Note: the PDK is modified. The flow below ran on ASAP7 with modified .lib files, in which the cells' delays, pin capacitances and power were randomly rescaled. The results are therefore not those of the original ASAP7. The other PDK files (.lef, .gds, wire RC) are unchanged.

## src/rtl/clk_seq_pkg.sv

```systemverilog
// -----------------------------------------------------------------------------
// clk_seq_pkg
// Shared definitions for the clock-enable sequencer.
//   N_CLK_DEF        default number of clock domains
//   GAP_DEF          default settle gap (idle cycles between clk_en bit changes)
//   clk_seq_state_t  sequencer FSM state encoding
// -----------------------------------------------------------------------------
package clk_seq_pkg;

    localparam int N_CLK_DEF = 13;
    localparam int GAP_DEF   = 4;

    typedef enum logic [1:0] {
        IDLE = 2'd0,
        STEP = 2'd1,
        WAIT = 2'd2
    } clk_seq_state_t;

endpackage

```

## src/rtl/clk_seq_pick.sv

```systemverilog
// -----------------------------------------------------------------------------
// clk_seq_pick
// Combinational bit picker: reports the lowest and highest set bit of v.
// Ports:
//   v       in   N    vector to scan
//   lo_idx  out  IW   index of the lowest set bit (0 when v == 0)
//   hi_idx  out  IW   index of the highest set bit (0 when v == 0)
//   any     out  1    at least one bit of v is set
// -----------------------------------------------------------------------------
module clk_seq_pick #(
    parameter  int N  = 13,
    localparam int IW = (N > 1) ? $clog2(N) : 1
) (
    input  logic [N-1:0]  v,
    output logic [IW-1:0] lo_idx,
    output logic [IW-1:0] hi_idx,
    output logic          any
);

    // Scan downward for lo and upward for hi: the last hit written wins,
    // which is the lowest (resp. highest) set bit.
    always_comb begin
        lo_idx = '0;
        hi_idx = '0;
        for (int i = N - 1; i >= 0; i--) begin
            if (v[i]) lo_idx = IW'(i);
        end
        for (int i = 0; i < N; i++) begin
            if (v[i]) hi_idx = IW'(i);
        end
    end

    assign any = |v;

endmodule

```

## src/rtl/clk_en_sequencer.sv

```systemverilog
// -----------------------------------------------------------------------------
// clk_en_sequencer
// Sequences the per-domain clock enable vector: bits turn on one at a time,
// lowest index first, then turn off one at a time, highest index first.
// Successive bit changes are separated by GAP_CYCLES idle cycles.
//
// Parameters:
//   N_CLK       number of clock domains
//   GAP_CYCLES  idle cycles between successive clk_en changes (>= 1)
//
// Ports:
//   clk        in   1      system clock
//   rst_n      in   1      asynchronous active-low reset
//   bypass     in   1      only when CLK_EN_SEQ_BYPASS_EN is defined:
//                          clk_en follows req_en directly while high
//   req_en     in   N_CLK  requested enable mask (level)
//   clk_en     out  N_CLK  sequenced enable mask (registered)
//   busy       out  1      a sequence is in progress
//   done       out  1      one-cycle pulse when clk_en reaches the target
//   dbg_state  out  2      current FSM state, for observation only
//
// Build option: define CLK_EN_SEQ_BYPASS_EN to add the bypass input.
//
// Interface protocol: req_en is a level, not a valid/ready handshake. The
// sequencer samples it only in IDLE; once a sequence starts the target is
// frozen until done pulses, and any req_en change made meanwhile is picked
// up in IDLE on the cycle after done.
// -----------------------------------------------------------------------------
module clk_en_sequencer
    import clk_seq_pkg::*;
#(
    parameter int N_CLK      = N_CLK_DEF,
    parameter int GAP_CYCLES = GAP_DEF
) (
    input  logic             clk,
    input  logic             rst_n,
`ifdef CLK_EN_SEQ_BYPASS_EN
    input  logic             bypass,
`endif
    input  logic [N_CLK-1:0] req_en,
    output logic [N_CLK-1:0] clk_en,
    output logic             busy,
    output logic             done,
    output clk_seq_state_t   dbg_state
);

    localparam int CNT_W = $clog2(GAP_CYCLES + 1);
    localparam int IW    = (N_CLK > 1) ? $clog2(N_CLK) : 1;
    localparam logic [N_CLK-1:0] LSB_ONE = N_CLK'(1);

    clk_seq_state_t   r_state;
    logic [N_CLK-1:0] r_target;
    logic [N_CLK-1:0] r_clk_en;
    logic [CNT_W-1:0] r_cnt;
    logic             r_busy;
    logic             r_done;

    logic [N_CLK-1:0] w_en_vec;
    logic [N_CLK-1:0] w_dis_vec;
    logic [IW-1:0]    w_en_lo;
    logic [IW-1:0]    w_en_hi_unused;
    logic [IW-1:0]    w_dis_lo_unused;
    logic [IW-1:0]    w_dis_hi;
    logic             w_en_any;
    logic             w_dis_any;
    logic [N_CLK-1:0] w_set_mask;
    logic [N_CLK-1:0] w_clr_mask;

    // Bits still to turn on, and bits still to turn off.
    assign w_en_vec  = r_target & ~r_clk_en;
    assign w_dis_vec = ~r_target & r_clk_en;

    clk_seq_pick #(.N(N_CLK)) u_pick_en (
        .v      (w_en_vec),
        .lo_idx (w_en_lo),
        .hi_idx (w_en_hi_unused),
        .any    (w_en_any)
    );

    clk_seq_pick #(.N(N_CLK)) u_pick_dis (
        .v      (w_dis_vec),
        .lo_idx (w_dis_lo_unused),
        .hi_idx (w_dis_hi),
        .any    (w_dis_any)
    );

    assign w_set_mask = LSB_ONE << w_en_lo;
    assign w_clr_mask = LSB_ONE << w_dis_hi;

    always_ff @(posedge clk or negedge rst_n) begin
        if (!rst_n) begin
            r_state  <= IDLE;
            r_target <= '0;
            r_clk_en <= '0;
            r_cnt    <= '0;
            r_busy   <= 1'b0;
            r_done   <= 1'b0;
        end else begin
            r_done <= 1'b0;
`ifdef CLK_EN_SEQ_BYPASS_EN
            if (bypass) begin
                // Direct pass-through; sequencing restarts from whatever
                // clk_en holds when bypass drops.
                r_clk_en <= req_en;
                r_state  <= IDLE;
                r_busy   <= 1'b0;
                r_cnt    <= '0;
            end else
`endif
            begin
                case (r_state)
                    IDLE: begin
                        if (req_en != r_clk_en) begin
                            r_target <= req_en;
                            r_busy   <= 1'b1;
                            r_state  <= STEP;
                        end
                    end
                    STEP: begin
                        // All enables are issued before any disable.
                        if (w_en_any) begin
                            r_clk_en <= r_clk_en | w_set_mask;
                            r_cnt    <= CNT_W'(GAP_CYCLES);
                            r_state  <= WAIT;
                        end else if (w_dis_any) begin
                            r_clk_en <= r_clk_en & ~w_clr_mask;
                            r_cnt    <= CNT_W'(GAP_CYCLES);
                            r_state  <= WAIT;
                        end else begin
                            r_done  <= 1'b1;
                            r_busy  <= 1'b0;
                            r_state <= IDLE;
                        end
                    end
                    WAIT: begin
                        // Leaving on cnt==1 spaces changes GAP_CYCLES+1 edges apart.
                        r_cnt <= r_cnt - CNT_W'(1);
                        if (r_cnt == CNT_W'(1)) r_state <= STEP;
                    end
                    default: r_state <= IDLE;
                endcase
            end
        end
    end

    assign clk_en    = r_clk_en;
    assign busy      = r_busy;
    assign done      = r_done;
    assign dbg_state = r_state;

endmodule

```

## config.mk

```make
export PLATFORM = asap7
export DESIGN_NAME = clk_en_sequencer
export DESIGN_NICKNAME = d
export VERILOG_FILES = /design/src/rtl/clk_seq_pkg.sv /design/src/rtl/clk_seq_pick.sv /design/src/rtl/clk_en_sequencer.sv
export SDC_FILE = /design/constraint.sdc
export NUM_CORES = 1
export LEC_CHECK = 0
export BC_NLDM_LIB_FILES = /design/modified/asap7sc7p5t_AO_RVT_FF_nldm_211120.lib /design/modified/asap7sc7p5t_INVBUF_RVT_FF_nldm_220122.lib /design/modified/asap7sc7p5t_OA_RVT_FF_nldm_211120.lib /design/modified/asap7sc7p5t_SIMPLE_RVT_FF_nldm_211120.lib /design/modified/asap7sc7p5t_SEQ_RVT_FF_nldm_220123.lib
export BUFFER_PORTS_ARGS = -buffer_cell BUFx4_ASAP7_75t_R
export CAP_MARGIN = 10
export CORE_AREA = 1.2 1.2 9.8 10
export CORNER = BC
export CTS_CLUSTER_SIZE = 12
export DETAILED_ROUTE_END_ITERATION = 8
export DIE_AREA = 0 0 11 11.2
export PLACE_DENSITY_LB_ADDON = 0.15
export SLEW_MARGIN = 30
export SYNTH_ARGS = -nofsm -noshare
export SYNTH_HDL_FRONTEND = slang
export SYNTH_SLANG_ARGS = --single-unit
```

## constraint.sdc

```tcl
# times in ps, capacitances in fF
create_clock -name clk -period 940 [get_ports clk]
set_input_delay 141 -clock clk [delete_from_list [all_inputs] [get_ports clk]]
set_output_delay 141 -clock clk [all_outputs]
set_load 1 [all_outputs]
```

## asap7_excerpts/config.mk

```make
# Excerpt of asap7/config.mk
# The design's config.mk overrides what is set with ?=.
export DONT_USE_CELLS          = *x1p*_ASAP7* *xp*_ASAP7*
export DONT_USE_CELLS          += SDF* ICG*
export IO_PLACER_H             ?= M4
export IO_PLACER_V             ?= M5
export MIN_ROUTING_LAYER       ?= M2
export MIN_CLK_ROUTING_LAYER   ?= M4
export MAX_ROUTING_LAYER       ?= M7
```

## asap7_excerpts/tech.lef

```lef
# Excerpt of asap7/lef/asap7_tech_1x_201209.lef
LAYER M1
  TYPE ROUTING ;
  DIRECTION VERTICAL ;
  PITCH 0.036 ;
  WIDTH 0.018 ;
END M1
LAYER M2
  TYPE ROUTING ;
  DIRECTION HORIZONTAL ;
  WIDTH 0.018 ;
  PITCH 0.045 0.036 ;
END M2
LAYER M3
  TYPE ROUTING ;
  DIRECTION VERTICAL ;
  PITCH 0.036 ;
  WIDTH 0.018 ;
END M3
LAYER M4
  TYPE ROUTING ;
  DIRECTION HORIZONTAL ;
  PITCH 0.048 ;
  WIDTH 0.024 ;
END M4
LAYER M5
  TYPE ROUTING ;
  DIRECTION VERTICAL ;
  PITCH 0.048 ;
  WIDTH 0.024 ;
END M5
LAYER M6
  TYPE ROUTING ;
  DIRECTION HORIZONTAL ;
  PITCH 0.064 ;
  WIDTH 0.032 ;
END M6
LAYER M7
  TYPE ROUTING ;
  DIRECTION VERTICAL ;
  PITCH 0.064 ;
  WIDTH 0.032 ;
  TYPE ROUTING ;
  DIRECTION VERTICAL ;
END M7
# Excerpt of asap7/lef/asap7sc7p5t_28_R_1x_220121a.lef
SITE asap7sc7p5t
  CLASS CORE ;
  SIZE 0.054 BY 0.270 ;
END asap7sc7p5t
```

## asap7_excerpts/setRC.tcl

```tcl
# Excerpt of asap7/setRC.tcl
# Resistance in kohm and capacitance in fF, per um of wire. Final timing uses extracted values instead.
set_layer_rc -layer M2 -resistance 4.62311E-02 -capacitance 1.84542E-01
set_layer_rc -layer M3 -resistance 3.63251E-02 -capacitance 1.53955E-01
set_layer_rc -layer M4 -resistance 2.03083E-02 -capacitance 1.89434E-01
set_layer_rc -layer M5 -resistance 1.93005E-02 -capacitance 1.71593E-01
set_layer_rc -layer M6 -resistance 1.18619E-02 -capacitance 1.76146E-01
set_layer_rc -layer M7 -resistance 1.25311E-02 -capacitance 1.47030E-01
set_wire_rc -signal -resistance 3.23151E-02 -capacitance 1.73323E-01
set_wire_rc -clock -resistance 5.13971E-02 -capacitance 1.44549E-01
```

## asap7_excerpts/modified/cells.lib

```liberty
/* Modified .lib (not the original ASAP7 values) */
/* Excerpt of the modified library that the flow read. Cells: for some kinds of gate, the type with
   the most total area after synthesis of run 1. It also covers part of the worst setup path after
   layout of run 1. Some of that path's arcs have their delay table, with only the index points near
   the path's slews and loads. Further tables are examples, with their first few index points only.
   Units and nominal conditions, the same in each file, are given once. Other cells, attributes and
   tables are omitted. */
/* /design/modified/asap7sc7p5t_AO_RVT_FF_nldm_211120.lib (modified) */
library (asap7sc7p5t_AO_RVT_FF_nldm_211120) {
  delay_model : table_lookup;
  capacitive_load_unit (1,ff);
  leakage_power_unit : "1pW";
  time_unit : "1ps";
  voltage_unit : "1V";
  input_threshold_pct_fall : 50;
  input_threshold_pct_rise : 50;
  nom_voltage : 0.77;
  output_threshold_pct_fall : 50;
  output_threshold_pct_rise : 50;
  slew_lower_threshold_pct_fall : 10;
  slew_lower_threshold_pct_rise : 10;
  slew_upper_threshold_pct_fall : 90;
  slew_upper_threshold_pct_rise : 90;
  lu_table_template (delay_template_7x7_x1) {
    variable_1 : input_net_transition;
    variable_2 : total_output_net_capacitance;
  }
  power_lut_template (power_template_7x7_x1) {
    variable_1 : input_transition_time;
    variable_2 : total_output_net_capacitance;
  }
  cell (AO22x1_ASAP7_75t_R) {
    area : 0.13122;
    leakage_power () {
      value : 37.3764;
    }
    pin (Y) {
      direction : output;
      function : "(A1 * A2) + (B1 * B2)";
      timing () {
        related_pin : "A1";
        timing_sense : positive_unate;
        timing_type : combinational;
        cell_rise (delay_template_7x7_x1) {
          index_1 ("5, 10");
          index_2 ("0.72, 1.44");
          values ( \
            "22.5776, 26.1879", \
            "23.9765, 27.5821" \
          );
        }
      }
      internal_power () {
        related_pin : "B2";
        when : "(!A1 * !A2 * B1)";
        rise_power (power_template_7x7_x1) {
          index_1 ("5, 10");
          index_2 ("0.72, 1.44, 2.88");
          values ( \
            "0.0955687, 0.0994764, 0.103716", \
            "0.092326, 0.0960059, 0.100297" \
          );
        }
      }
    }
    pin (A1) {
      direction : input;
      capacitance : 0.373609;
    }
    pin (A2) {
      direction : input;
      capacitance : 0.405984;
    }
    pin (B1) {
      direction : input;
      capacitance : 0.395537;
    }
    pin (B2) {
      direction : input;
      capacitance : 0.419516;
    }
  }
}
/* /design/modified/asap7sc7p5t_INVBUF_RVT_FF_nldm_220122.lib (modified) */
library (asap7sc7p5t_INVBUF_RVT_FF_nldm_211120) {
  lu_table_template (delay_template_7x7_x1) {
    variable_1 : input_net_transition;
    variable_2 : total_output_net_capacitance;
  }
  cell (BUFx4_ASAP7_75t_R) {
    area : 0.10206;
    pin (Y) {
      direction : output;
      function : "A";
      timing () {
        related_pin : "A";
        timing_sense : positive_unate;
        timing_type : combinational;
        cell_rise (delay_template_7x7_x1) {
          index_1 ("80, 160, 320");
          index_2 ("2.88, 5.76, 11.52");
          values ( \
            "70.2461, 75.9785, 85.3745", \
            "88.1201, 94.4071, 104.288", \
            "110.012, 117.05, 127.844" \
          );
        }
      }
    }
    pin (A) {
      direction : input;
      capacitance : 0.51213;
    }
  }
  cell (BUFx6f_ASAP7_75t_R) {
    area : 0.1458;
    leakage_power () {
      value : 185.26;
    }
    pin (Y) {
      direction : output;
      function : "A";
    }
    pin (A) {
      direction : input;
      capacitance : 1.17318;
    }
  }
  cell (INVx1_ASAP7_75t_R) {
    area : 0.04374;
    leakage_power () {
      value : 27.3976;
    }
    pin (Y) {
      direction : output;
      function : "!A";
      timing () {
        related_pin : "A";
        timing_sense : negative_unate;
        timing_type : combinational;
        cell_rise (delay_template_7x7_x1) {
          index_1 ("20, 40, 80");
          index_2 ("2.88, 5.76");
          values ( \
            "31.6664, 46.6455", \
            "42.2382, 60.2989", \
            "56.8562, 81.1705" \
          );
        }
      }
    }
    pin (A) {
      direction : input;
      capacitance : 0.765762;
    }
  }
}
/* /design/modified/asap7sc7p5t_OA_RVT_FF_nldm_211120.lib (modified) */
library (asap7sc7p5t_OA_RVT_FF_nldm_211120) {
  lu_table_template (delay_template_7x7_x1) {
    variable_1 : input_net_transition;
    variable_2 : total_output_net_capacitance;
  }
  cell (OA21x2_ASAP7_75t_R) {
    area : 0.10206;
    leakage_power () {
      value : 58.0126;
    }
    pin (Y) {
      direction : output;
      function : "(A1 * B) + (A2 * B)";
      timing () {
        related_pin : "A1";
        timing_sense : positive_unate;
        timing_type : combinational;
        cell_rise (delay_template_7x7_x1) {
          index_1 ("5, 10");
          index_2 ("1.44, 2.88");
          values ( \
            "16.8847, 19.6166", \
            "18.4624, 21.195" \
          );
        }
      }
    }
    pin (A1) {
      direction : input;
      capacitance : 0.531787;
    }
    pin (A2) {
      direction : input;
      capacitance : 0.557701;
    }
    pin (B) {
      direction : input;
      capacitance : 0.547236;
    }
  }
}
/* /design/modified/asap7sc7p5t_SIMPLE_RVT_FF_nldm_211120.lib (modified) */
library (asap7sc7p5t_SIMPLE_RVT_FF_nldm_250407) {
  lu_table_template (delay_template_7x7) {
    variable_1 : input_net_transition;
    variable_2 : total_output_net_capacitance;
  }
  power_lut_template (power_template_7x7) {
    variable_1 : input_transition_time;
    variable_2 : total_output_net_capacitance;
  }
  cell (AND2x2_ASAP7_75t_R) {
    area : 0.08748;
    cell_leakage_power : 63.0588;
    leakage_power () {
      value : 63.0588;
    }
    pin (Y) {
      direction : output;
      function : "(A * B)";
      timing () {
        related_pin : "A";
        timing_sense : positive_unate;
        timing_type : combinational;
        cell_rise (delay_template_7x7) {
          index_1 ("5, 10, 20");
          index_2 ("1.44, 2.88");
          values ( \
            "18.1782, 21.2908", \
            "19.3915, 22.5012", \
            "21.5569, 24.6831" \
          );
        }
      }
    }
    pin (A) {
      direction : input;
      capacitance : 0.475043;
    }
    pin (B) {
      direction : input;
      capacitance : 0.484689;
    }
  }
  cell (NAND2x1_ASAP7_75t_R) {
    area : 0.08748;
    cell_leakage_power : 52.5764;
    leakage_power () {
      value : 52.5764;
    }
    pin (Y) {
      direction : output;
      function : "(!A) + (!B)";
      timing () {
        related_pin : "A";
        timing_sense : negative_unate;
        timing_type : combinational;
        cell_rise (delay_template_7x7) {
          index_1 ("5, 10");
          index_2 ("0.72, 1.44");
          values ( \
            "9.07328, 11.4159", \
            "10.991, 13.3476" \
          );
        }
      }
    }
    pin (A) {
      direction : input;
      capacitance : 1.14372;
    }
    pin (B) {
      direction : input;
      capacitance : 1.14538;
    }
  }
  cell (NOR2x1_ASAP7_75t_R) {
    area : 0.08748;
    cell_leakage_power : 35.7809;
    leakage_power () {
      value : 35.7809;
    }
    pin (Y) {
      direction : output;
      function : "(!A * !B)";
      timing () {
        related_pin : "A";
        timing_sense : negative_unate;
        timing_type : combinational;
        cell_rise (delay_template_7x7) {
          index_1 ("5, 10, 20");
          index_2 ("0.72, 1.44");
          values ( \
            "9.81613, 12.5491", \
            "11.5793, 14.3995", \
            "13.8509, 17.2133" \
          );
        }
      }
    }
    pin (A) {
      direction : input;
      capacitance : 1.01318;
    }
    pin (B) {
      direction : input;
      capacitance : 1.0269;
    }
  }
  cell (OR3x1_ASAP7_75t_R) {
    area : 0.08748;
    cell_leakage_power : 28.3946;
    leakage_power () {
      value : 28.3946;
    }
    pin (Y) {
      direction : output;
      function : "(A) + (B) + (C)";
      timing () {
        related_pin : "A";
        timing_sense : positive_unate;
        timing_type : combinational;
        cell_rise (delay_template_7x7) {
          index_1 ("5, 10");
          index_2 ("0.72, 1.44, 2.88");
          values ( \
            "15.7771, 19.0644, 25.226", \
            "17.9997, 21.2911, 27.4645" \
          );
        }
      }
    }
    pin (A) {
      direction : input;
      capacitance : 0.634084;
    }
    pin (B) {
      direction : input;
      capacitance : 0.594791;
    }
    pin (C) {
      direction : input;
      capacitance : 0.62688;
    }
  }
  cell (TIEHIx1_ASAP7_75t_R) {
    area : 0.04374;
    cell_leakage_power : 0.709174;
    leakage_power () {
      value : 0.709174;
    }
    pin (H) {
      direction : output;
      function : "1";
    }
  }
  cell (XOR2x2_ASAP7_75t_R) {
    area : 0.16038;
    cell_leakage_power : 82.0144;
    leakage_power () {
      value : 82.0144;
    }
    pin (Y) {
      direction : output;
      function : "(A * !B) + (!A * B)";
      timing () {
        related_pin : "A";
        timing_sense : non_unate;
        timing_type : combinational;
        cell_rise (delay_template_7x7) {
          index_1 ("5, 10, 20");
          index_2 ("1.44, 2.88");
          values ( \
            "36.3799, 40.4514", \
            "38.6908, 42.7688", \
            "42.7098, 46.7912" \
          );
        }
      }
      internal_power () {
        related_pin : "B";
        rise_power (power_template_7x7) {
          index_1 ("5, 10");
          index_2 ("1.44, 2.88, 5.76");
          values ( \
            "0.708858, 0.716261, 0.728476", \
            "0.702146, 0.711045, 0.720711" \
          );
        }
      }
    }
    pin (A) {
      direction : input;
      capacitance : 0.816577;
    }
    pin (B) {
      direction : input;
      capacitance : 0.887027;
    }
  }
}
/* /design/modified/asap7sc7p5t_SEQ_RVT_FF_nldm_220123.lib (modified) */
library (asap7sc7p5t_SEQ_RVT_FF_nldm_220123) {
  lu_table_template (delay_template_7x7) {
    variable_1 : input_net_transition;
    variable_2 : total_output_net_capacitance;
  }
  power_lut_template (passive_power_template_7x1) {
    variable_1 : input_transition_time;
  }
  cell (DFFASRHQNx1_ASAP7_75t_R) {
    area : 0.37908;
    leakage_power () {
      value : 97.2422;
    }
    pin (QN) {
      direction : output;
      function : "IQN";
      timing () {
        related_pin : "CLK";
        timing_sense : non_unate;
        timing_type : rising_edge;
        cell_fall (delay_template_7x7) {
          index_1 ("40, 80");
          index_2 ("1.44, 2.88, 5.76");
          values ( \
            "94.417, 106.607, 125.21", \
            "105.048, 117.245, 135.839" \
          );
        }
      }
    }
    pin (CLK) {
      direction : input;
      capacitance : 0.503152;
      internal_power () {
        when : "(!D * !RESETN * !SETN * !QN)";
        rise_power (passive_power_template_7x1) {
          index_1 ("5, 10, 20");
          values ( \
            "0.32112, 0.316474, 0.311973" \
          );
        }
      }
    }
    pin (D) {
      direction : input;
      capacitance : 0.623429;
    }
    pin (RESETN) {
      direction : input;
      capacitance : 0.802909;
    }
    pin (SETN) {
      direction : input;
      capacitance : 1.16446;
    }
    ff (IQN,IQNN) {
      clear : "!SETN";
      clocked_on : "CLK";
      next_state : "!D";
      preset : "!RESETN";
    }
  }
}
```

Results with the modified .lib:
Cells and area after synthesis of run 1, for the excerpt's cell types --
Instances and area:
- DFFASRHQNx1 | number 33, area 12.510 µm²
- XOR2x2 | number 13, area 2.085 µm²
- AO22x1 | number 15, area 1.968 µm²
- OA21x2 | number 19, area 1.939 µm²
- NAND2x1 | number 21, area 1.837 µm²
- AND2x2 | number 13, area 1.137 µm²
- INVx1 | number 26, area 1.137 µm²
- OR3x1 | number 9, area 0.787 µm²
- NOR2x1 | number 8, area 0.700 µm²
- BUFx6f | number 3, area 0.437 µm²
- TIEHIx1 | number 1, area 0.044 µm²
- types not in the excerpt (33) | number 93, area 11.460 µm²
- total | number 254, area 36.042 µm²

Cell delays on the worst setup path of the routed design of run 1 --
Extracted parasitics: loads include the wires, and delays are computed at the effective capacitance, not at the whole load.
Launch: path kind flip-flop to output port, launch clock arrival 79.4 ps
Arc by arc:
- DFFASRHQNx1 | arc CLK to QN, transitions rise to fall, wire delay to the input 0.0 ps, slew at the input 43.3 ps, load capacitance 5.17 fF, arc delay 121.8 ps
- INVx1 | arc A to Y, transitions fall to rise, wire delay to the input 0.5 ps, slew at the input 76.5 ps, load capacitance 4.32 fF, arc delay 67.2 ps
- BUFx4 | arc A to Y, transitions rise to rise, wire delay to the input 0.2 ps, slew at the input 88.2 ps, load capacitance 1.24 fF, arc delay 68.8 ps
End of the path: arrival time 337.9 ps, data required time 799.0 ps, setup slack 461.1 ps

Results with the modified .lib:
==> results.py, run 1 <==
metrics = {
    "synthesis": {
        "ys_types": 44,
        "postSynthCellCount": 254,
        "synth_adder_area_share": 0,
        "synth_area_um2": 36.04,
        "ys_seq_area_frac": 0.3471,
        "ys_ff_latch": 33,
        "ys.flop_type": "DFFASRHQNx1",
        "avgSynthCellArea_um2": 0.1419,
        "synth_xor_area_frac": 0.06230,
        "synth_compound_area_frac": 0.3083,
        "async_reset_ff_frac": 1.000,
        "synth_comb_area_leader": "compound AO/OA/AOI/OAI gates",
        "yosys.area_share.simple": 0.2128,
        "ys.warnings.count": 1,
    },
    "final_layout": {
        "multi_input_comb_area_um2": 21.02,
        "fin_nets": 331,
        "layout-drive-gt1-share": 0.3544,
        "register_area_um2": 12.51,
        "final_area_um2": 42.12,
        "area_delta_synth_final_pct": 16.87,
        "fillers": 442,
        "n_antenna_cell": 0,
        "layout_common_cells": "DFFASRHQNx1 (33), TIEHIx1 (33), BUFx4 (31)",
        "fin_util": 0.5714,
    },
    "routing": {
        "drt_first_pass_iters": 4,
        "drt-initial-drc-count": 52,
        "via_per_inst": 7.211,
        "ant_nets": 0,
        "vias": 2740,
        "wl_per_cell_um": 2.061,
        "drc": 0,
        "routed_wl_um": 783,
    },
    "critical_path": {
        "cp_top_family": "buffers and inverters",
        "required_ps": 799,
        "critical_path_peak_fanout": 5,
        "critical_path.slowest_cell": "DFFASRHQNx1",
        "crit_path_end_kind": "output port",
        "crit_arrival_ps": 338,
        "critical_path.max_stage_delay_ps": 122,
        "startpoint_type": "flip-flop",
        "cp_cell_sequence": "INVx1, BUFx4",
        "crit_buf_inv": 2,
        "crit_type": "flip-flop to output port",
    },
    "clock_tree": {
        "cts_made_buffers": 5,
        "postCtsSetupBuffers": 0,
        "cts.clk_slew.worst_paths_ps": 43,
        "htreeDepth": 2,
        "cts_root_buffer": "BUFx2",
        "ctsResizeCount": 0,
        "clk_latency_ps": 81,
        "ctsLongestPathBuffers": 2,
        "cts_sinks": 33,
        "cts_tree": "done",
        "hold_buffers": 0,
    },
    "floorplan": {
        "die_w_um": 11,
        "start_util": 0.4889,
        "io-pin-count": 32,
        "fp.dieH_um": 11.20,
        "die-area_um2": 123.2,
        "design.core.area_um2": 73.72,
        "fp-row-count": 32,
    },
    "power_and_ir_drop": {
        "swShare": 0.5006,
        "cellInternalPower_uw": 202.1,
        "combinationalPowerShare": 0.645,
        "pwr-share-clk": 0.062,
        "peakVddDrop_uv": 1763,
        "p_seq_frac": 0.293,
        "p_per_area_nw_per_um2": 9606,
        "switchingPower_uw": 202.5,
        "p_leak_uw": 0.01266,
    },
    "placement": {
        "dpl.hpwl_um": 614.2,
        "io_buffers": 31,
        "gp_congestion": 0.6137,
        "pre_cts_slack_ps": 503.1,
        "dpl_cell_area_um2": 41.57,
    },
    "global_route": {
        "grt_pass1_wl_mm": 1.207,
        "grt_max_degree": 34,
        "grt_remaining_overflow": 0,
        "grt_pass1_vias": 2346,
        "grt_use_total": 0.07883,
    },
    "sta": {
        "period_needed_ps": 478.9,
        "final.setup.tns_ps": 0,
        "rsz0062_at_grt": "no",
        "slew_violations": 0,
        "skew_ps": 5.739,
        "fin_ws_ps": 461.1,
        "fmax_mhz": 2088,
        "tightest_slew_ps": 131.2,
        "hold_violations": 0,
        "timing.max_slew.rel_slack": 0.5899,
        "setup_viol": 0,
        "finalCritPeriodShare": 0.5095,
    },
    "flow_run": {
        "max-cap-violations": 0,
    },
    "worst_hold_path": {
        "hold_path.class": "input pin to async pin",
    },
    "outcome": {
        "status": "finished, final reports clean",
    },
}
power groups by stage:
stage          clock network [µW]  logic [µW]  registers (µW)
2_1_floorplan                   0         230             107
3_3_place_gp                    0         257             120
3_5_place_dp                    0         258             120
4_1_cts                      25.4         259             118
5_1_grt                      27.4         273             121
6_report                     25.1         261             119
through the flow:
| stage | total power [µW] | hold WS [ps] | cells |
|---|---|---|---|
| after floorplan | 337.8 | 66.33 | 286 |
| after global placement | 376.8 | 68.22 | 373 |
| after detailed placement | 378.2 | 68.71 | 373 |
| after CTS | 402.8 | 63.14 | 380 |
| after global routing | 421.7 | 57.65 | 380 |
| final | 404.6 | 61.33 | 380 |
worst register-to-register path, stage delays in order (launching register included):
cell and delay (ps):
DFFASRHQNx1 115, INVx1 38, AO22x1 50, OR4x1 75, OR3x1 66, OR3x1 44
AOI22x1 19
synthesized netlist by cell type, types with 2 or more instances:
| master | instances | area, µm² |
|---|---|---|
| AND2x2 | 13 | 1.137 |
| AND3x1 | 4 | 0.3499 |
| AND4x1 | 7 | 0.7144 |
| AND5x1 | 3 | 0.3499 |
| AO211x2 | 3 | 0.6998 |
| AO21x1 | 8 | 0.6998 |
| AO22x1 | 15 | 1.968 |
| AO22x2 | 2 | 0.2916 |
| AO32x1 | 2 | 0.2333 |
| AOI21x1 | 3 | 0.3499 |
| AOI22x1 | 9 | 1.312 |
| BUFx2 | 2 | 0.1458 |
| BUFx3 | 2 | 0.1750 |
| BUFx4f | 2 | 0.2333 |
| BUFx6f | 3 | 0.4374 |
| DFFASRHQNx1 | 33 | 12.51 |
| INVx1 | 26 | 1.137 |
| INVx2 | 2 | 0.1166 |
| INVx3 | 3 | 0.2187 |
| NAND2x1 | 21 | 1.837 |
| NOR2x1 | 8 | 0.6998 |
| OA211x2 | 6 | 0.6998 |
| OA21x2 | 19 | 1.939 |
| OA222x2 | 3 | 0.5249 |
| OAI21x1 | 4 | 0.4666 |
| OAI22x1 | 7 | 1.021 |
| OR2x2 | 2 | 0.1750 |
| OR3x1 | 9 | 0.7873 |
| OR4x1 | 4 | 0.4082 |
| OR5x1 | 3 | 0.3499 |
| XOR2x2 | 13 | 2.085 |
kinds of logic (layout without fill, tap and decap cells):
family / after synthesis / count (layout)
AO/OA/AOI/OAI: 86 / 86
AND/OR/NAND/NOR: 80 / 80
other: 1 / 33
XOR/XNOR: 14 / 14
buffers and inverters: 40 / 70
flip-flops: 33 / 33
sequential cells by signal, summed over array words and instances (netlist names):
| signal | flops |
|---|---|
| r_target | 13 |
| done | 1 |
| dbg_state | 2 |
| clk_en | 13 |
| busy | 1 |
| r_cnt | 3 |
routing by layer:
| metal | GRT usage | wire (µm) | up-vias |
|---|---|---|---|
| M1 | - | - | 1016 |
| M2 | 0.1861 | 315 | 1539 |
| M3 | 0.1518 | 377 | 163 |
| M4 | 0.02422 | 69 | 22 |
| M5 | 0.02215 | 20 | 0 |
| M6 | 0 | 0 | 0 |
| M7 | 0 | 0 | - |
cell type report:
| type | instances | area share |
|---|---|---|
| multi-input combinational | 180 | 0.4991 |
| sequential | 33 | 0.2970 |
| inverter | 31 | 0.03496 |
| clock buffer | 7 | 0.01315 |
| timing repair buffer | 32 | 0.07719 |
| tie | 33 | 0.03427 |
| tap | 64 | 0.04431 |
worst paths after layout:
kind	startpoint	to	slack (ps)	cells past startpoint
worst max register to register	r_target[3]	clk_en[9]	510	6
max in group asynchronous	rst_n	clk_en[6]	839	1
worst min-delay path	rst_n	r_cnt[1]	61	1
worst max-delay path	clk_en[1]	clk_en[1]	461	2
worst min register to register	busy	busy	68	1
min in group clk	busy	busy	68	1
(Power assumes the default switching activity.)
==> run 2, diff against run 1 <==
- clock period: 940 -> 470 ps (I/O delays scaled with it)
Results with the modified .lib:
==> run 2 against run 1 <==
  * Power up 100%
  * Cell count up 1.1%
  * Global-route usage about the same
  * Critical path depth up 4
  * Combinational power up 100%
  * Non-clock buffer count up 3
  * Sequential power up 98%
  * Clock-buffer cell count down 1
  * Routed wire length unchanged
  * Sequential cell count unchanged
  * Critical endpoint is now clk_en[8]
==> results.py, run 2 (synthesized netlist as in run 1, its figures left out) <==
metrics = {
    "global_route": {
        "grt_use_total": 0.07882,
        "use_m2": 0.1843,
        "grt_remaining_overflow": 0,
        "grtUsagem3": 0.1571,
        "grt_util_m4": 0.02196,
        "grt_max_degree": 34,
        "grt_pass1_wl_mm": 1.232,
        "grt_pass1_vias": 2384,
        "grt_busiest_layer": "M2",
    },
    "clock_tree": {
        "ctsLongestPathBuffers": 2,
        "postCtsSetupBuffers": 0,
        "ctsResizeCount": 0,
        "cts_tree": "done",
        "cts.clk_slew.worst_paths_ps": 50,
        "cts_root_buffer": "BUFx2",
        "cts_made_buffers": 5,
        "clk_latency_ps": 82,
        "htreeDepth": 2,
        "cts_sinks": 33,
        "hold_buffers": 1,
    },
    "sta": {
        "final.setup.tns_ps": 0,
        "skew_ps": 6.573,
        "setup_viol": 0,
        "hold_violations": 0,
        "fmax_mhz": 2401,
        "rsz0062_at_grt": "no",
        "period_needed_ps": 416.5,
        "tightest_slew_ps": 117.7,
        "finalCritPeriodShare": 0.8862,
        "slew_violations": 0,
        "timing.max_slew.rel_slack": 0.6322,
    },
    "power_and_ir_drop": {
        "peakVddDrop_uv": 3246,
        "p_leak_uw": 0.01278,
        "p_per_area_nw_per_um2": 19140,
    },
    "floorplan": {
        "fp.dieH_um": 11.20,
        "die-area_um2": 123.2,
        "design.core.area_um2": 73.72,
        "start_util": 0.4889,
        "io-pin-count": 32,
        "fp-row-count": 32,
        "die_w_um": 11,
    },
    "critical_path": {
        "r2r-end": "clk_en[8]",
        "startpoint_type": "flip-flop",
        "critical_path_peak_fanout": 7,
        "regToRegSetupSlack_ps": 53,
        "crit_arrival_ps": 476,
        "crit_path_end_kind": "flip-flop",
        "required_ps": 530,
        "ff2ff_path_depth": 6,
        "crit_type": "flip-flop to flip-flop",
        "rr_startpoint": "r_target[3]",
    },
    "routing": {
        "via_per_inst": 7.010,
        "drt-initial-drc-count": 45,
        "drc": 0,
        "drt_first_pass_iters": 5,
        "routed_wl_um": 783,
        "wl_per_cell_um": 2.039,
        "vias": 2692,
        "ant_nets": 0,
    },
    "final_layout": {
        "final_area_um2": 42.37,
        "n_antenna_cell": 0,
        "fin_util": 0.5748,
        "layout-drive-gt1-share": 0.3625,
        "fin_nets": 334,
        "layout_common_cells": "DFFASRHQNx1 (33), TIEHIx1 (33), BUFx4 (31)",
        "area_delta_synth_final_pct": 17.56,
    },
    "outcome": {
        "status": "finished, final reports clean",
    },
    "placement": {
        "dpl.hpwl_um": 631.5,
        "io_buffers": 31,
        "dpl_cell_area_um2": 41.74,
        "gp_congestion": 0.5931,
    },
    "worst_hold_path": {
        "hp-start": "req_en[12]",
        "min_path_cells": 2,
        "hold_end": "r_target[12]",
        "hold_path.class": "input pin to flip-flop",
    },
    "flow_run": {
        "max-cap-violations": 0,
    },
}
run 2: through the flow:
step                      hold slack, ps  worst slack [ps]  power (µW)  cells
after global routing              0.2095             41.22       845.7    384
after detailed placement           69.96             64.04       758.5    375
after global placement             68.41             69.78       759.0    375
after floorplan                    37.88             85.15       675.6    286
after CTS                          5.782             55.33       809.5    384
final                              6.385             53.48       811.0    384
run 2: final cells by class:
cell class / instances / area (µm²)
multi-input cells: 180 / 21.02
clock buffers: 6 / 0.4374
tie cells: 33 / 1.443
inverters: 31 / 1.473
clock inverters: 2 / 0.1166
flip-flops and latches: 33 / 12.51
repair buffers: 35 / 3.499
fillers: 418 / 31.35
well taps: 64 / 1.866
run 2: routing by layer:
metal	share of wire	routed length, µm
M2	0.39	307
M3	0.48	377
M4	0.097	76
M5	0.027	21
M6	0	0
M7	0	0
run 2: how the worst max path moves through the flow:
stage,startpoint,to,slack (ps),cells after the start
2_1_floorplan,r_target[3],clk_en[9],85,7
3_3_place_gp,r_target[3],clk_en[9],70,6
3_5_place_dp,r_target[3],clk_en[8],64,6
4_1_cts,r_target[3],clk_en[9],55,6
5_1_grt,r_target[3],clk_en[9],41,6
6_report,r_target[3],clk_en[8],53,6
run 2: worst max-delay path: stages (launching register included):
cell and delay (ps):
DFFASRHQNx1 112, INVx1 36, AO22x1 49, OR4x1 73, OR3x1 63, OR3x1 43
AOI22x1 18
run 2: report_power, final:
part           switching, µW  leakage [µW]  total, µW  internal, µW
logic                    299        0.0105        524           226
clock network           37.6      0.000240       51.0          13.5
registers               70.9       0.00200        236           165
total                    407        0.0128        811           404
==> run 3, diff against run 2 <==
- ABC_AREA: unset -> 1
- CORE_AREA: 1.2 1.2 9.8 10 -> 1.2 1.2 10 10.2
- DIE_AREA: 0 0 11 11.2 -> 0 0 11.2 11.4
Results with the modified .lib:
==> run 3 against run 2 <==
  * Register-to-register slack improved by 12 ps
  * Sequential cell count unchanged
  * Synthesized cell count increased by 14%
  * Clock skew decreased by 0.66 ps
  * Critical path depth increased by 6
  * Cell count increased by 8.1%
  * Clock power increased by 5.9%
  * Global-route usage decreased by 0.99 points
  * Routed wire length decreased by 11%
  * Worst hold slack improved by 1.5 ps
  * Critical endpoint is now clk_en[6]
  * Largest cell class unchanged
  * Highest routed layer unchanged
==> results.py, run 3 <==
metrics = {
    "synthesis": {
        "ys.warnings.count": 1,
        "postSynthCellCount": 289,
        "ys_seq_area_frac": 0.3362,
        "avgSynthCellArea_um2": 0.1287,
        "yosysTopAreaCell": "DFFASRHQNx1",
        "async_reset_ff_frac": 1.000,
        "ys.flop_type": "DFFASRHQNx1",
        "ys_ff_latch": 33,
        "yosys-top-cells-area": "DFFASRHQNx1 (34%), OAI21x1 (10%), NAND2x1 (8.9%)",
        "yosysMostFrequentCell": "INVx1",
        "ys_top_cells_by_count": "INVx1 (40), NAND2x1 (38), NOR2x1 (34)",
        "ys_types": 30,
        "synth_top_area_share": 0.3362,
        "synth_area_um2": 37.21,
    },
    "routing": {
        "drc": 0,
        "drt_first_pass_iters": 3,
        "ant_nets": 0,
        "m3_length_um": 339,
        "wl_per_cell_um": 1.670,
        "wl_m4_um": 57,
        "vias": 2540,
        "routed_wl_um": 693,
        "drt-m2-wl_um": 271,
        "via_per_inst": 6.120,
        "drt-initial-drc-count": 34,
    },
    "final_layout": {
        "fin_nets": 365,
        "area_delta_synth_final_pct": 15.79,
        "mostFrequentLayoutCell": "INVx1",
        "fin_util": 0.5700,
        "n_antenna_cell": 0,
        "layout_common_cells": "INVx1 (40), NAND2x1 (38), NOR2x1 (34)",
        "layout-drive-gt1-share": 0.2764,
    },
    "power_and_ir_drop": {
        "p_leak_uw": 0.01417,
        "p_per_area_nw_per_um2": 20340,
        "cellInternalPower_uw": 379.2,
        "swShare": 0.5674,
        "switchingPower_uw": 497.3,
        "p_seq_frac": 0.271,
        "peakVddDrop_uv": 4836,
        "pwr-share-clk": 0.062,
        "combinationalPowerShare": 0.668,
        "power.total_uw": 876.5,
    },
    "clock_tree": {
        "cts_made_buffers": 5,
        "hold_buffers": 1,
        "cts.clk_slew.worst_paths_ps": 52,
        "ctsLongestPathBuffers": 2,
        "cts_root_buffer": "BUFx2",
        "htreeDepth": 2,
        "cts_sinks": 33,
        "postCtsSetupBuffers": 0,
        "ctsResizeCount": 0,
        "cts_tree": "done",
        "clk_latency_ps": 82,
    },
    "sta": {
        "rsz0062_at_grt": "no",
        "final.setup.tns_ps": 0,
        "hold_violations": 0,
        "tightest_slew_ps": 123.0,
        "timing.max_slew.rel_slack": 0.6156,
        "slew_violations": 0,
        "skew_ps": 5.917,
        "setup_viol": 0,
        "period_needed_ps": 404.9,
        "finalCritPeriodShare": 0.8615,
        "fmax_mhz": 2470,
    },
    "placement": {
        "io_buffers": 31,
        "dpl.hpwl_um": 568.8,
        "gp_congestion": 0.5781,
    },
    "critical_path": {
        "startpoint_type": "flip-flop",
        "rr_startpoint": "r_target[1]",
        "worst-path-stages": 12,
        "crit_arrival_ps": 463,
        "critical_path.max_stage_delay_ps": 114,
        "ff2ff_path_depth": 12,
        "critical_path_peak_fanout": 6,
        "crit_type": "flip-flop to flip-flop",
        "critical_path.slowest_cell": "DFFASRHQNx1",
        "cp_top_family": "simple AND/OR/NAND/NOR gates",
        "crit_path_end_kind": "flip-flop",
        "crit_buf_inv": 1,
        "r2r-end": "clk_en[6]",
        "regToRegSetupSlack_ps": 65,
        "cp_cell_sequence": "INVx1, NAND2x1, NAND2x1, NOR2x2, NAND2x2, NOR2x2, NAND2x2, NAND2x2, NOR2x2, NAND2x2, OR2x2, OAI21x1",
        "required_ps": 529,
        "worst_path_most_repeated_cell": "NAND2x2",
    },
    "floorplan": {
        "fp.dieH_um": 11.40,
        "io-pin-count": 32,
        "fp-row-count": 32,
        "die_w_um": 11.20,
        "die-area_um2": 127.7,
        "start_util": 0.4923,
        "design.core.area_um2": 75.58,
    },
    "flow_run": {
        "max-cap-violations": 0,
    },
    "outcome": {
        "status": "finished, final reports clean",
    },
    "worst_hold_path": {
        "hold_path.class": "input pin to flip-flop",
        "hold_end": "r_target[1]",
        "min_path_cells": 2,
        "hp-start": "req_en[1]",
    },
    "global_route": {
        "grt_use_total": 0.06892,
        "grt_pass1_wl_mm": 1.128,
        "grt_max_degree": 34,
        "grt_pass1_vias": 2377,
        "grt_remaining_overflow": 0,
    },
}
run 3: worst max path at each step:
stage | startpoint | to | slack [ps]
3_3_place_gp | r_target[1] | clk_en[6] | 81
4_1_cts | r_target[1] | clk_en[6] | 66
3_5_place_dp | r_target[1] | clk_en[6] | 81
6_report | r_target[1] | clk_en[6] | 65
5_1_grt | r_target[1] | clk_en[6] | 52
2_1_floorplan | r_target[1] | clk_en[6] | 100
run 3: logic make-up after synthesis:
kind of cell	synth area share
DFF	0.3362
and+or+nand+nor	0.3017
other	0.001176
xor gates and xnor gates	0.06034
buffers and inverters	0.09404
AOI/OAI and AO/OA	0.2065
run 3: area by class of cell:
cell class	instances	area, µm²
Clock buffer	5	0.3645
Fill cell	441	32.50
Timing Repair Buffer	32	3.237
Tap cell	64	1.866
Sequential cell	33	12.51
Multi-Input combinational cell	196	21.16
Clock inverter	3	0.2041
Tie cell	33	1.443
Inverter	49	2.304
run 3: worst register-to-register path: cells and delay by family, from the launching register on:
family / cells / stage delay (ps)
buffers and inverters: 1 / 44
and+or+nand+nor: 10 / 217
DFF: 1 / 114
AOI/OAI and AO/OA: 1 / 7
run 3: power groups by stage:
stage               Sequential, µW  Clock, µW  Combinational (µW)
global route                   242       59.2                 619
finish                         237       54.0                 585
floorplan                      217          0                 534
global placement               240          0                 586
detailed placement             240          0                 587
CTS                            238       55.8                 589
run 3: stage by stage:
stage	cell area (µm²)	worst slack (ps)	hold WS (ps)	instances
3_3_place_gp	42.44	81.01	70.17	406
2_1_floorplan	38.61	100.2	37.88	321
3_5_place_dp	42.44	81.37	69.93	406
4_1_cts	43.08	66.01	5.834	415
6_report	43.08	65.08	7.928	415
5_1_grt	43.08	51.99	0.6954	415
run 3: layer usage:
metal  global-route usage  vias to the layer above  part of all wire
M7                      0                        -                 0
M6                      0                        0                 0
M5                0.02119                        0             0.036
M4                0.01862                       22             0.082
M3                 0.1379                      135              0.49
M2                 0.1575                     1390              0.39
M1                      -                      993                 -
